File: config.mk
export PLATFORM = asap7
export DESIGN_NAME = prio_enc64to6
export DESIGN_NICKNAME = d
export VERILOG_FILES = /design/src/rtl/prio_enc64to6.sv
export SDC_FILE = /design/constraint.sdc
export NUM_CORES = 1
export LEC_CHECK = 0
export ABC_AREA = 1
export BUFFER_PORTS_ARGS = -buffer_cell BUFx2_ASAP7_75t_R
export CAP_MARGIN = 20
export CORE_MARGIN = 1
export CORE_UTILIZATION = 52
export CORNER = WC
export DETAILED_ROUTE_END_ITERATION = 16
export PLACE_DENSITY = 0.79
export RECOVER_POWER = 100
export SLEW_MARGIN = 20
export SYNTH_ARGS = -nofsm -noshare
export SYNTH_HDL_FRONTEND = slang
export SYNTH_SLANG_ARGS = --single-unit
File: constraint.sdc
# times in ps, capacitances in fF
create_clock -name clk -period 440 [get_ports clk]
set_input_delay 88 -clock clk [delete_from_list [all_inputs] [get_ports clk]]
set_output_delay 88 -clock clk [all_outputs]
set_load 1 [all_outputs]
File: src/rtl/prio_enc64to6.sv
// Two-stage pipelined 64-to-6 priority encoder with valid/ready handshake.
// Stage 1 encodes eight 8-bit groups; stage 2 picks the winning group.
module prio_enc64to6 #(
  parameter bit HIGH_FIRST = 1'b1
) (
  input  logic        clk,
  input  logic        rst,
  input  logic        en,
  input  logic [63:0] w,
  input  logic        in_valid,
  output logic        in_ready,
  output logic [5:0]  y,
  output logic        z,
  output logic        out_valid,
  input  logic        out_ready
);

  localparam int unsigned NGRP = 8;
  localparam int unsigned GW   = 8;
  localparam int unsigned LW   = 3;
  localparam int unsigned IW   = 6;

  // Index of the winning bit in an 8-bit vector; 0 when nothing is set.
  function automatic logic [LW-1:0] pick8(input logic [GW-1:0] v);
    logic [LW-1:0] idx;
    idx = '0;
    if (HIGH_FIRST) begin
      for (int i = 0; i < int'(GW); i++) begin
        if (v[i]) idx = LW'(i);
      end
    end else begin
      for (int i = int'(GW) - 1; i >= 0; i--) begin
        if (v[i]) idx = LW'(i);
      end
    end
    return idx;
  endfunction

  logic                     s1_valid;
  logic [NGRP-1:0]          s1_any;
  logic [NGRP-1:0][LW-1:0]  s1_loc;
  logic [NGRP-1:0]          s1_any_d;
  logic [NGRP-1:0][LW-1:0]  s1_loc_d;
  logic [LW-1:0]            g_win;
  logic [IW-1:0]            y_d;
  logic                     z_d;
  logic                     s1_ready;
  logic                     s2_ready;

  // Backpressure chain: each stage can accept when empty or draining this cycle.
  assign s2_ready = ~out_valid | out_ready;
  assign s1_ready = ~s1_valid | s2_ready;
  assign in_ready = s1_ready;

  // Per-group any-set flags and in-group winner; en=0 masks every group.
  always_comb begin
    s1_any_d = '0;
    s1_loc_d = '0;
    for (int g = 0; g < int'(NGRP); g++) begin
      s1_any_d[g] = en & (|w[g*GW +: GW]);
      s1_loc_d[g] = pick8(w[g*GW +: GW]);
    end
  end

  // Winning group selects its in-group location; empty word encodes as 0.
  always_comb begin
    g_win = pick8(s1_any);
    z_d   = |s1_any;
    y_d   = z_d ? {g_win, s1_loc[g_win]} : '0;
  end

  // Stage 1 register: loads on accept, empties when its beat moves on.
  always_ff @(posedge clk or posedge rst) begin
    if (rst) begin
      s1_valid <= 1'b0;
      s1_any   <= '0;
      s1_loc   <= '0;
    end else if (s1_ready) begin
      s1_valid <= in_valid;
      if (in_valid) begin
        s1_any <= s1_any_d;
        s1_loc <= s1_loc_d;
      end
    end
  end

  // Output register: holds y/z stable while the consumer stalls.
  always_ff @(posedge clk or posedge rst) begin
    if (rst) begin
      out_valid <= 1'b0;
      y         <= '0;
      z         <= 1'b0;
    end else if (s2_ready) begin
      out_valid <= s1_valid;
      if (s1_valid) begin
        y <= y_d;
        z <= z_d;
      end
    end
  end

endmodule

After elaboration in Yosys (flattened, before gate mapping)
Index checks and enable logic that the tools add are counted.

Register bits: 41. Output and inout port bits: 9. Word-level logic and storage cells: 103. Input port bits: 69.

Bitwise operators: 12. Magnitude comparators: 1. Mux-type cells: 66. Reductions and logical operators: 11.

Operators by type and width (number): 3-bit 2-to-1 mux (55); 8-bit OR reduction (9); 3-bit binary-select mux with 3-bit select (1); 1-bit 2-to-1 mux (9); 1-bit AND (8); 6-bit 2-to-1 mux (1); 3-bit by 4-bit less-than comparator with 1-bit output (second input constant) (1); 2-bit AND reduction (2); 1-bit inverter (2); 1-bit bitwise OR (2).

Depth between registers and ports, before layout
Gate-level depths: netlist of run 1.

Depth after elaboration: 10. Gate-level depth with buffers: 10. Gate-level depth less buffers: 9.

Worst setup path after synthesis of run 1
Ideal clock, no wire load.

Path type: reg2reg. Start point: reg s1_any[2]. End point: reg y[0]. Path slack: 52.4 ps. Data arrival time: 349.6 ps. Setup time: 38.0 ps. Cell stages (with the launch flop): 10. Data required time: 402.0 ps. Path buffers: 1. Clock period less this slack: 387.6 ps. Cell sequence: DFFASRHQNx1 -> INVx1 -> OAI21x1 -> AOI21x1 -> OAI21x1 -> BUFx3 -> NAND2x1 -> AND3x1 -> OAI21x1 -> OAI21x1.

Cells in the longest elaborated chain, start to end: 9. Elaborated cells between the ends (all ways): 10. Classes of those cells: 9 x mux; 1 x reduce/logical.

RTL lines: from (decl) (RTL line 40) `logic [NGRP-1:0] s1_any;`; from (signal assigned) (RTL line 81) `s1_any <= s1_any_d;`; 3-bit 2-to-1 mux (6 in a row) (RTL line 29) `if (v[i]) idx = LW'(i);`; 3-bit binary-select mux with 3-bit select (RTL line 69) `y_d = z_d ? {g_win, s1_loc[g_win]} : '0;`; 3-bit 2-to-1 mux (not written as such) (RTL line 69); 6-bit 2-to-1 mux (*) (RTL line 69); to (signal assigned) (RTL line 96) `y <= y_d;`; to (decl) (RTL line 12) `output logic [5:0] y,`.

Every way passes the cells marked *; elsewhere a longest branch is shown, timed or not. The select of a mux whose other input is x is not followed. A chain may end at the register's enable or synchronous reset.

Worst setup path after layout of run 1
Start point: reg out_valid. End point: reg s1_loc[4] (netlist bit).

Cells in the longest elaborated chain, start to end: 4.

RTL lines: from (decl) (RTL line 14) `output logic out_valid,`; from (signal assigned) (RTL line 94) `out_valid <= s1_valid;`; 1-bit inverter (RTL line 51) `assign s2_ready = ~out_valid | out_ready;`; 1-bit bitwise OR (RTL line 51); 1-bit bitwise OR (RTL line 52) `assign s1_ready = ~s1_valid | s2_ready;`; 2-bit AND reduction (no line); to (signal assigned) (RTL line 82) `s1_loc <= s1_loc_d;`; to (decl) (RTL line 41) `logic [NGRP-1:0][LW-1:0] s1_loc;`.

Every way passes these cells.

==> out/metrics.cfg, run 1 <==
[clocking]
cts_tree=built
cts-root-buf=BUFx2
htree_levels=2
clock_latency_ps=80
clockBufferDepth=2
numCtsBuffers=5
path_clk_slew_ps=55
clkSinkCount=41

[finish]
fillers=436
final_nets=527
diodes=0
finalNonFillerCells=522
drive_gt1_frac=0.2336
syn_to_final_growth_pct=24.56

[setup_path]
crit_family=simple AND/OR/NAND/NOR gates
slowest_stage=DFFASRHQNx1
required_ps=486
cp_num_buf_inv=2
slowest_delay_ps=103
cp-end-kind=flop
cp_cell_sequence=NOR2x1 > AND2x2 > NOR2x1 > INVx2 > BUFx2 > AND2x2 > AOI21x1
crit_type=reg -> reg
crit_path_start_kind=flop
arrival_ps=463
cp_max_fo=20

[placed_design]
port_buffers=77
post-dp-hpwl_um=651.9
gp_congestion=0.5658
place_ws_ps=30.18
dp.cells=514

[sta]
skew_ps=8.344
slew_headroom=0.4353
fmax_mhz=2398
period_share=0.9479
worst_slew_pin_slew_ps=180.7
timing.final.hold_violations=0
fin_crit_ps=417.1
setup_viol_count_final=0
holdWs_ps=12.84
slew_viol_final=0
rsz0062_at_grt=false
finalSetupTns_ps=0
timing.final.ws_setup_ps=22.91

[detailed_routing]
vias=3121
detail-route-antenna-nets=0
wire_per_inst_um=1.469
dr.pass1.iters=4
viasPerCell=5.979
drc=0
drtIter0Drc=39
drt_wl_total_um=767

[pwr]
pwr-share-comb=0.387
power.density_nw_per_um2=4795
total_power_mw=0.2382
switchingPower_mw=0.08893
power.share.sequential=0.433
p_sw_frac=0.3733
intPower_mw=0.1489
p_clk_frac=0.180
leakage_nw=420.9
ir_drop_mv=2.048

[global_route]
grt_pass1_vias=3117
grt_overflow=0
grt_start_max_net_pins=21
track_usage=0.08675
grt_pass1_wl_mm=1.279

[outcome]
status=complete, no violations

[die]
die_h_um=10.76
coreArea_um2=75.12
dieArea_um2=115.7
floorplan.rows=32
die_w_um=10.76
ios=78
start_util=0.5311

[yosys]
yosysWarnings=1
synth-seq-cells=41
ys_types=22
synth.largest_area_cell=DFFASRHQNx1
netlist.area_leader.share=0.3896
synth_flop_cell=DFFASRHQNx1
synth.top_cells.by_area=DFFASRHQNx1, AO21x1, INVx1
syn-cell-area_um2=39.89
synthTopCellsByCount=INVx1, AO21x1, DFFASRHQNx1
synth_cells=333
ys_seq_area_frac=0.3896
async_reset_ff_frac=1.000
syn_area_per_cell_um2=0.1198
synthMostInstantiatedCell=INVx1

[worst_hold_path]
min_path_type=in -> reg

[job]
maxCapViolCount=0

## metal layers
| metal | vias up | track usage | wire length, µm | share of wire |
|---|---|---|---|---|
| M4 | 55 | 0.03407 | 91 | 0.12 |
| M5 | 0 | 0.03392 | 44 | 0.057 |
| M2 | 1588 | 0.1832 | 262 | 0.34 |
| M6 | 0 | 0 | 0 | 0 |
| M3 | 201 | 0.1747 | 369 | 0.48 |
| M7 | - | 0 | 0 | 0 |
| M1 | 1277 | - | - | - |
## sequential cells by signal, indices dropped and copies added (netlist names)
| register | count |
|---|---|
| y | 6 |
| s1_valid | 1 |
| s1_any | 8 |
| z | 1 |
| s1_loc | 24 |
| out_valid | 1 |
## cells by family (layout without fill, tap and decap cells)
| family | after synthesis | after routing | synth area share |
|---|---|---|---|
| buf+inv | 90 | 175 | 0.1100 |
| flops | 41 | 41 | 0.3896 |
| other cells | 1 | 41 | 0.001096 |
| compound gates | 102 | 102 | 0.2770 |
| simple gates | 99 | 99 | 0.2222 |
## cell usage in the layout, fill, tap and decap left out
cell and n:
AND4x1 8, BUFx2 92, NAND2x1 30, TIEHIx1 41, DFFASRHQNx1 41, AOI211x1 4
AOI21x1 16, BUFx8 1, AND5x1 3, NOR2x1 30, OR3x1 6, OAI22x1 8
BUFx3 1, AND3x1 16, AND2x2 6, AO21x1 44, OA211x2 1, OA21x2 2
INVx2 4, INVx1 77, OAI21x1 27
## power groups by stage
stage          combinational, mW  sequential, mW  clock, mW
2_1_floorplan             0.0717           0.104          0
3_3_place_gp              0.0906           0.105          0
3_5_place_dp              0.0929           0.106          0
4_1_cts                   0.0933           0.103     0.0431
5_1_grt                   0.0979           0.104     0.0453
6_report                  0.0922           0.103     0.0429
## layout make-up
type | instances | area, µm² | share of cell area
inverter | 81 | 3.601 | 0.07248
multi-input combinational | 201 | 19.92 | 0.4008
sequential | 41 | 15.54 | 0.3128
timing repair buffer | 87 | 6.357 | 0.1279
clock buffer | 7 | 0.6124 | 0.01232
tie | 41 | 1.793 | 0.03609
tap | 64 | 1.866 | 0.03756
## worst paths after layout
kind | from | endpoint | slack [ps] | cells after the start
worst max-delay path | out_valid | s1_loc[4] | 23 | 7
worst max register to register | out_valid | s1_loc[4] | 23 | 7
min in group asynchronous | rst | out_valid | 26 | 2
worst min-delay path | out_ready | out_valid | 13 | 2
max in group asynchronous | rst | s1_loc[3] | 274 | 3
worst min register to register | s1_loc[9] | s1_loc[9] | 82 | 1
## through the flow
stage	cell area, µm²	util
after floorplan	41.64	-
after global placement	48.95	0.6516
after CTS	50.04	0.6661
final	49.69	0.6615
after detailed placement	49.35	0.6570
after global routing	49.69	0.6615
## repair_timing
action	in CTS	in global routing
setup endpoints to repair	1	1
hold buffers	0	0
cloned	0	0
setup buffers	1	0
gates resized for setup	0	1
(Power assumes the default switching activity.)
==> run 2: changes to the inputs <==
- CTS_BUF_LIST: not set -> BUFx4_ASAP7_75t_R
==> run 2 against run 1 <==
Sequential share of layout area is essentially flat. Non-clock buffer count is the same. Global-route usage shrank 0.051 points. Cell count is the same. First-iteration DRC count grew 7.7%. Core utilization grew 0.058 points. Register-to-register slack gained 5 ps. Worst hold slack gained 4.3 ps. Via count grew 0.13%. Largest cell class unchanged. Largest power group unchanged. Highest routed layer unchanged.
==> out/metrics.cfg, run 2 (synthesized netlist as in run 1, its figures left out) <==
[setup_path]
crit_type=reg -> out  ; was reg -> reg
required_ps=352  ; was 486 ps
cp_max_fo=6  ; was 20
arrival_ps=337  ; was 463 ps
cp-end-kind=output pin  ; was flop
crit_path_start_kind=flop  ; unchanged

[clocking]
cts_setup_buffers=0  ; was 1
cts-resized-gates=0  ; unchanged
cts-root-buf=BUFx4  ; was BUFx2
holdBufCountCts=0  ; unchanged
numCtsBuffers=5  ; unchanged
path_clk_slew_ps=35  ; was 55 ps
clockBufferDepth=2  ; unchanged
cts_tree=built  ; unchanged
htree_levels=2  ; unchanged
clkSinkCount=41  ; unchanged
clock_latency_ps=80  ; about the same

[worst_hold_path]
min_path_type=in -> reg  ; unchanged

[placed_design]
dp.cells=514  ; unchanged
port_buffers=77  ; unchanged
place_ws_ps=30.18  ; unchanged
gp_congestion=0.5658  ; unchanged
dpl-instance-area_um2=49.35  ; unchanged
post-dp-hpwl_um=651.9  ; unchanged

[finish]
finalNonFillerCells=522  ; unchanged
largest_reg_flops=24  ; unchanged
largest_register=s1_loc  ; unchanged
top_regs=s1_loc x24, s1_any x8, y x6  ; unchanged
diodes=0  ; unchanged
final_nets=527  ; unchanged
stdcell_area_um2=49.73  ; was 49.69 µm²
syn_to_final_growth_pct=24.67  ; was 24.56%
postLayoutCoreUtil=0.6621  ; was 0.6615
layout_common_cells=BUFx2, INVx1, AO21x1  ; unchanged
drive_gt1_frac=0.2314  ; was 0.2336
layout_commonest_cell=BUFx2  ; unchanged

[sta]
holdWs_ps=17.11  ; was 12.84 ps
slew_headroom=0.4302  ; was 0.4353
skew_ps=5.517  ; was 8.344 ps
worst_slew_pin_slew_ps=182.3  ; was 180.7 ps
rsz0062_at_grt=false  ; unchanged
fin_crit_ps=425.0  ; was 417.1 ps
timing.final.ws_setup_ps=14.95  ; was 22.91 ps
finalSetupTns_ps=0  ; unchanged
slew_viol_final=0  ; unchanged
period_share=0.9660  ; was 0.9479
setup_viol_count_final=0  ; unchanged
timing.final.hold_violations=0  ; unchanged
fmax_mhz=2353  ; was 2398 MHz

[die]
start_util=0.5311  ; unchanged
ios=78  ; unchanged
die_h_um=10.76  ; unchanged
die_w_um=10.76  ; unchanged
floorplan.rows=32  ; unchanged
dieArea_um2=115.7  ; unchanged
coreArea_um2=75.12  ; unchanged

[global_route]
grt_overflow=0  ; unchanged
grt_pass1_wl_mm=1.272  ; was 1.279 mm
grt_pass1_vias=3098  ; was 3,117
grtUsagem3=0.1736  ; was 0.1747
m4_usage=0.03372  ; was 0.03407
grt_start_max_net_pins=21  ; unchanged
grt_busiest_layer=M2  ; unchanged
track_usage=0.08624  ; was 0.08675
use_m2=0.1832  ; unchanged

[pwr]
total_power_mw=0.2413  ; was 0.2382 mW
switchingPower_mw=0.08876  ; was 0.08893 mW
power.density_nw_per_um2=4852  ; was 4795 nW/µm²
intPower_mw=0.1521  ; was 0.1489 mW
p_sw_frac=0.3678  ; was 0.3733
pwr-share-comb=0.382  ; was 0.387
p_clk_frac=0.190  ; was 0.180
leakage_nw=422.2  ; was 420.9 nW
power.share.sequential=0.429  ; was 0.433
ir_drop_mv=2.007  ; was 2.048 mV

[outcome]
status=complete, no violations  ; unchanged

[detailed_routing]
drt_wl_total_um=761  ; was 767 µm
dr.pass1.iters=3  ; was 4
wire_per_inst_um=1.458  ; was 1.469 µm
vias=3125  ; was 3,121
detail-route-antenna-nets=0  ; unchanged
viasPerCell=5.987  ; was 5.979
drtIter0Drc=42  ; was 39
drc=0  ; unchanged

[job]
maxCapViolCount=0  ; unchanged

## run 2: power groups by stage
stage	clock, mW	combinational [mW]	sequential, mW
3_5_place_dp	0	0.0929	0.106
6_report	0.0458	0.0921	0.103
5_1_grt	0.0484	0.0978	0.104
3_3_place_gp	0	0.0906	0.105
2_1_floorplan	0	0.0717	0.104
4_1_cts	0.0462	0.0930	0.104
## run 2: final cells by class
type	instances	area, µm²
clock buffer	6	0.6124
clock inverter	1	0.05832
fill	434	25.38
inverter	81	3.587
multi-input combinational	201	19.92
sequential	41	15.54
tap	64	1.866
tie	41	1.793
timing repair buffer	87	6.357
## run 2: critical path, stage by stage, from the launching register on
cell and delay, ps:
DFFASRHQNx1 110, INVx1 25, AND2x2 38, INVx1 38
BUFx2 44
## run 2: path summary, 6_finish.rpt
check                      startpoint        end  slack, ps  depth (start not counted)
max                          s1_valid   in_ready         15                          4
min                         out_ready  out_valid         17                          2
max reg2reg                 s1_any[3]       y[1]         28                          7
min reg2reg                 s1_loc[9]  s1_loc[9]         83                          1
max in group asynchronous         rst  s1_loc[3]        274                          3
min in group asynchronous         rst  out_valid         31                          2
## run 2: per-layer routing
layer / part of all wire / wire length [µm] / up-vias
M1: - / - / 1277
M2: 0.34 / 259 / 1584
M3: 0.48 / 365 / 212
M4: 0.12 / 93 / 52
M5: 0.057 / 43 / 0
M6: 0 / 0 / 0
M7: 0 / 0 / -
==> run 3: changes to the inputs <==
- BUFFER_PORTS_ARGS: -buffer_cell BUFx2_ASAP7_75t_R -> not set
- DONT_BUFFER_PORTS: not set -> 1
- GPL_TIMING_DRIVEN: not set -> 0
- PLACE_DENSITY: 0.79 -> 0.7
==> run 3 against run 2 <==
Routed wire length increased by 1.1%. Combinational power fell by 14%. Worst hold slack lost 12 ps. Non-clock buffer count shrank 74. Largest power group unchanged.
==> out/metrics.cfg, run 3 (synthesized netlist as in run 1, its figures left out) <==
[pwr]
leakage_nw=355.6  ; was 422.2 nW
power.density_nw_per_um2=5173  ; was 4852 nW/µm²
total_power_mw=0.2302  ; was 0.2413 mW
ir_drop_mv=1.682  ; was 2.007 mV

[finish]
layout_commonest_cell=INVx1  ; was BUFx2
postLayoutCoreUtil=0.5924  ; was 0.6621
final_nets=453  ; was 527
ff_latch_area_um2=15.54  ; unchanged
stdcell_area_um2=44.50  ; was 49.73 µm²
drive_gt1_frac=0.08571  ; was 0.2314
multiInputGateArea_um2=19.92  ; unchanged
fillers=440  ; was 434
diodes=0  ; unchanged
top_regs=s1_loc x24, s1_any x8, y x6  ; unchanged
finalNonFillerCells=449  ; was 522
largest_reg_flops=24  ; unchanged
largest_register=s1_loc  ; unchanged
syn_to_final_growth_pct=11.55  ; was 24.67%
layout_common_cells=INVx1, AO21x1, DFFASRHQNx1, TIEHIx1  ; was BUFx2, INVx1, AO21x1

[setup_path]
cp-end-kind=flop  ; was output pin
crit_path_start_kind=flop  ; unchanged
crit_type=reg -> reg  ; was reg -> out
arrival_ps=473  ; was 337 ps
required_ps=492  ; was 352 ps
cp_max_fo=10  ; was 6

[placed_design]
post-dp-hpwl_um=634  ; was 651.9 µm
port_buffers=0  ; was 77
dpl-instance-area_um2=43.87  ; was 49.35 µm²
gp_congestion=0.5421  ; was 0.5658
place_ws_ps=22.63  ; was 30.18 ps
dp.cells=439  ; was 514

[clocking]
cts_tree=built  ; unchanged
clockBufferDepth=2  ; unchanged
clock_latency_ps=80  ; about the same
htree_levels=2  ; unchanged
path_clk_slew_ps=34  ; was 35 ps
cts-root-buf=BUFx4  ; unchanged
numCtsBuffers=5  ; unchanged
clkSinkCount=41  ; unchanged

[sta]
rsz0062_at_grt=false  ; unchanged
worst_slew_pin_slew_ps=171.9  ; was 182.3 ps
slew_viol_final=0  ; unchanged
period_share=0.9560  ; was 0.9660
skew_ps=4.451  ; was 5.517 ps
timing.final.ws_setup_ps=19.36  ; was 14.95 ps
holdWs_ps=4.894  ; was 17.11 ps
setup_viol_count_final=0  ; unchanged
finalSetupTns_ps=0  ; unchanged
timing.final.hold_violations=0  ; unchanged
fin_crit_ps=420.6  ; was 425.0 ps
fmax_mhz=2377  ; was 2353 MHz
slew_headroom=0.4627  ; was 0.4302

[global_route]
grt_pass1_wl_mm=1.270  ; was 1.272 mm
grt_pass1_vias=2960  ; was 3,098
grt_start_max_net_pins=18  ; was 21
grt_overflow=0  ; unchanged
track_usage=0.08753  ; was 0.08624

[detailed_routing]
drtIter0Drc=84  ; was 42
vias=2890  ; was 3,125
dr.pass1.iters=2  ; was 3
wire_per_inst_um=1.713  ; was 1.458 µm
drt_wl_total_um=769  ; was 761 µm
detail-route-antenna-nets=0  ; unchanged
drc=0  ; unchanged
viasPerCell=6.437  ; was 5.987

[die]
floorplan.rows=32  ; unchanged
ios=78  ; unchanged
dieArea_um2=115.7  ; unchanged
die_h_um=10.76  ; unchanged
start_util=0.5311  ; unchanged
coreArea_um2=75.12  ; unchanged
die_w_um=10.76  ; unchanged

[outcome]
status=complete, no violations  ; unchanged

[worst_hold_path]
min_path_type=in -> reg  ; unchanged

[job]
maxCapViolCount=0  ; unchanged

-- run 3: cell types whose count changed in the layout (fill, tap and decap cells not counted), sizes merged --
cell,before,now
BUF,93,19
INV,82,83
-- run 3: routing by layer --
layer	share of wire	up-vias	wire, µm	global-route usage
M5	0.059	0	45	0.03168
M1	-	1130	-	-
M6	0	0	0	0
M3	0.47	176	364	0.1777
M4	0.11	47	88	0.03659
M2	0.35	1537	272	0.1831
M7	0	-	0	0
-- run 3: final cells by class --
cell class / instances / area share
plain buffers: 9 / 0.01704
clock buffers: 6 / 0.01376
clock inverters: 2 / 0.002621
inverters: 81 / 0.08093
multi-input cells: 201 / 0.4476
flip-flops and latches: 41 / 0.3493
well taps: 64 / 0.04194
tie cells: 41 / 0.04030
repair buffers: 4 / 0.006553
-- run 3: final timing paths --
path / from / end / slack (ps) / depth (start not counted)
max: s1_any[3] / y[2] / 19 / 7
min: in_valid / s1_valid / 5 / 1
max reg2reg: s1_any[3] / y[2] / 19 / 7
min reg2reg: s1_loc[21] / s1_loc[21] / 85 / 1
max in group asynchronous: rst / s1_any[3] / 260 / 3
min in group asynchronous: rst / out_valid / 38 / 2
-- run 3: what timing repair did --
item	CTS	global route
endpoints found under the hold margin	11	0
hold buffers	2	0
setup buffers	0	0
resized for setup	0	0
-- run 3: critical path: stages (launching register included) --
cell and delay (ps):
DFFASRHQNx1 129, INVx2 25, AOI21x1 23, OAI21x1 20, AOI21x1 77, OA21x2 63, AOI211x1 30, OAI21x1 25
-- run 3: power breakdown --
part | internal (mW) | switching (mW)
Combinational | 0.0315 | 0.0479
Clock | 0.0202 | 0.0273
Sequential | 0.0923 | 0.0108
Total | 0.144 | 0.0859
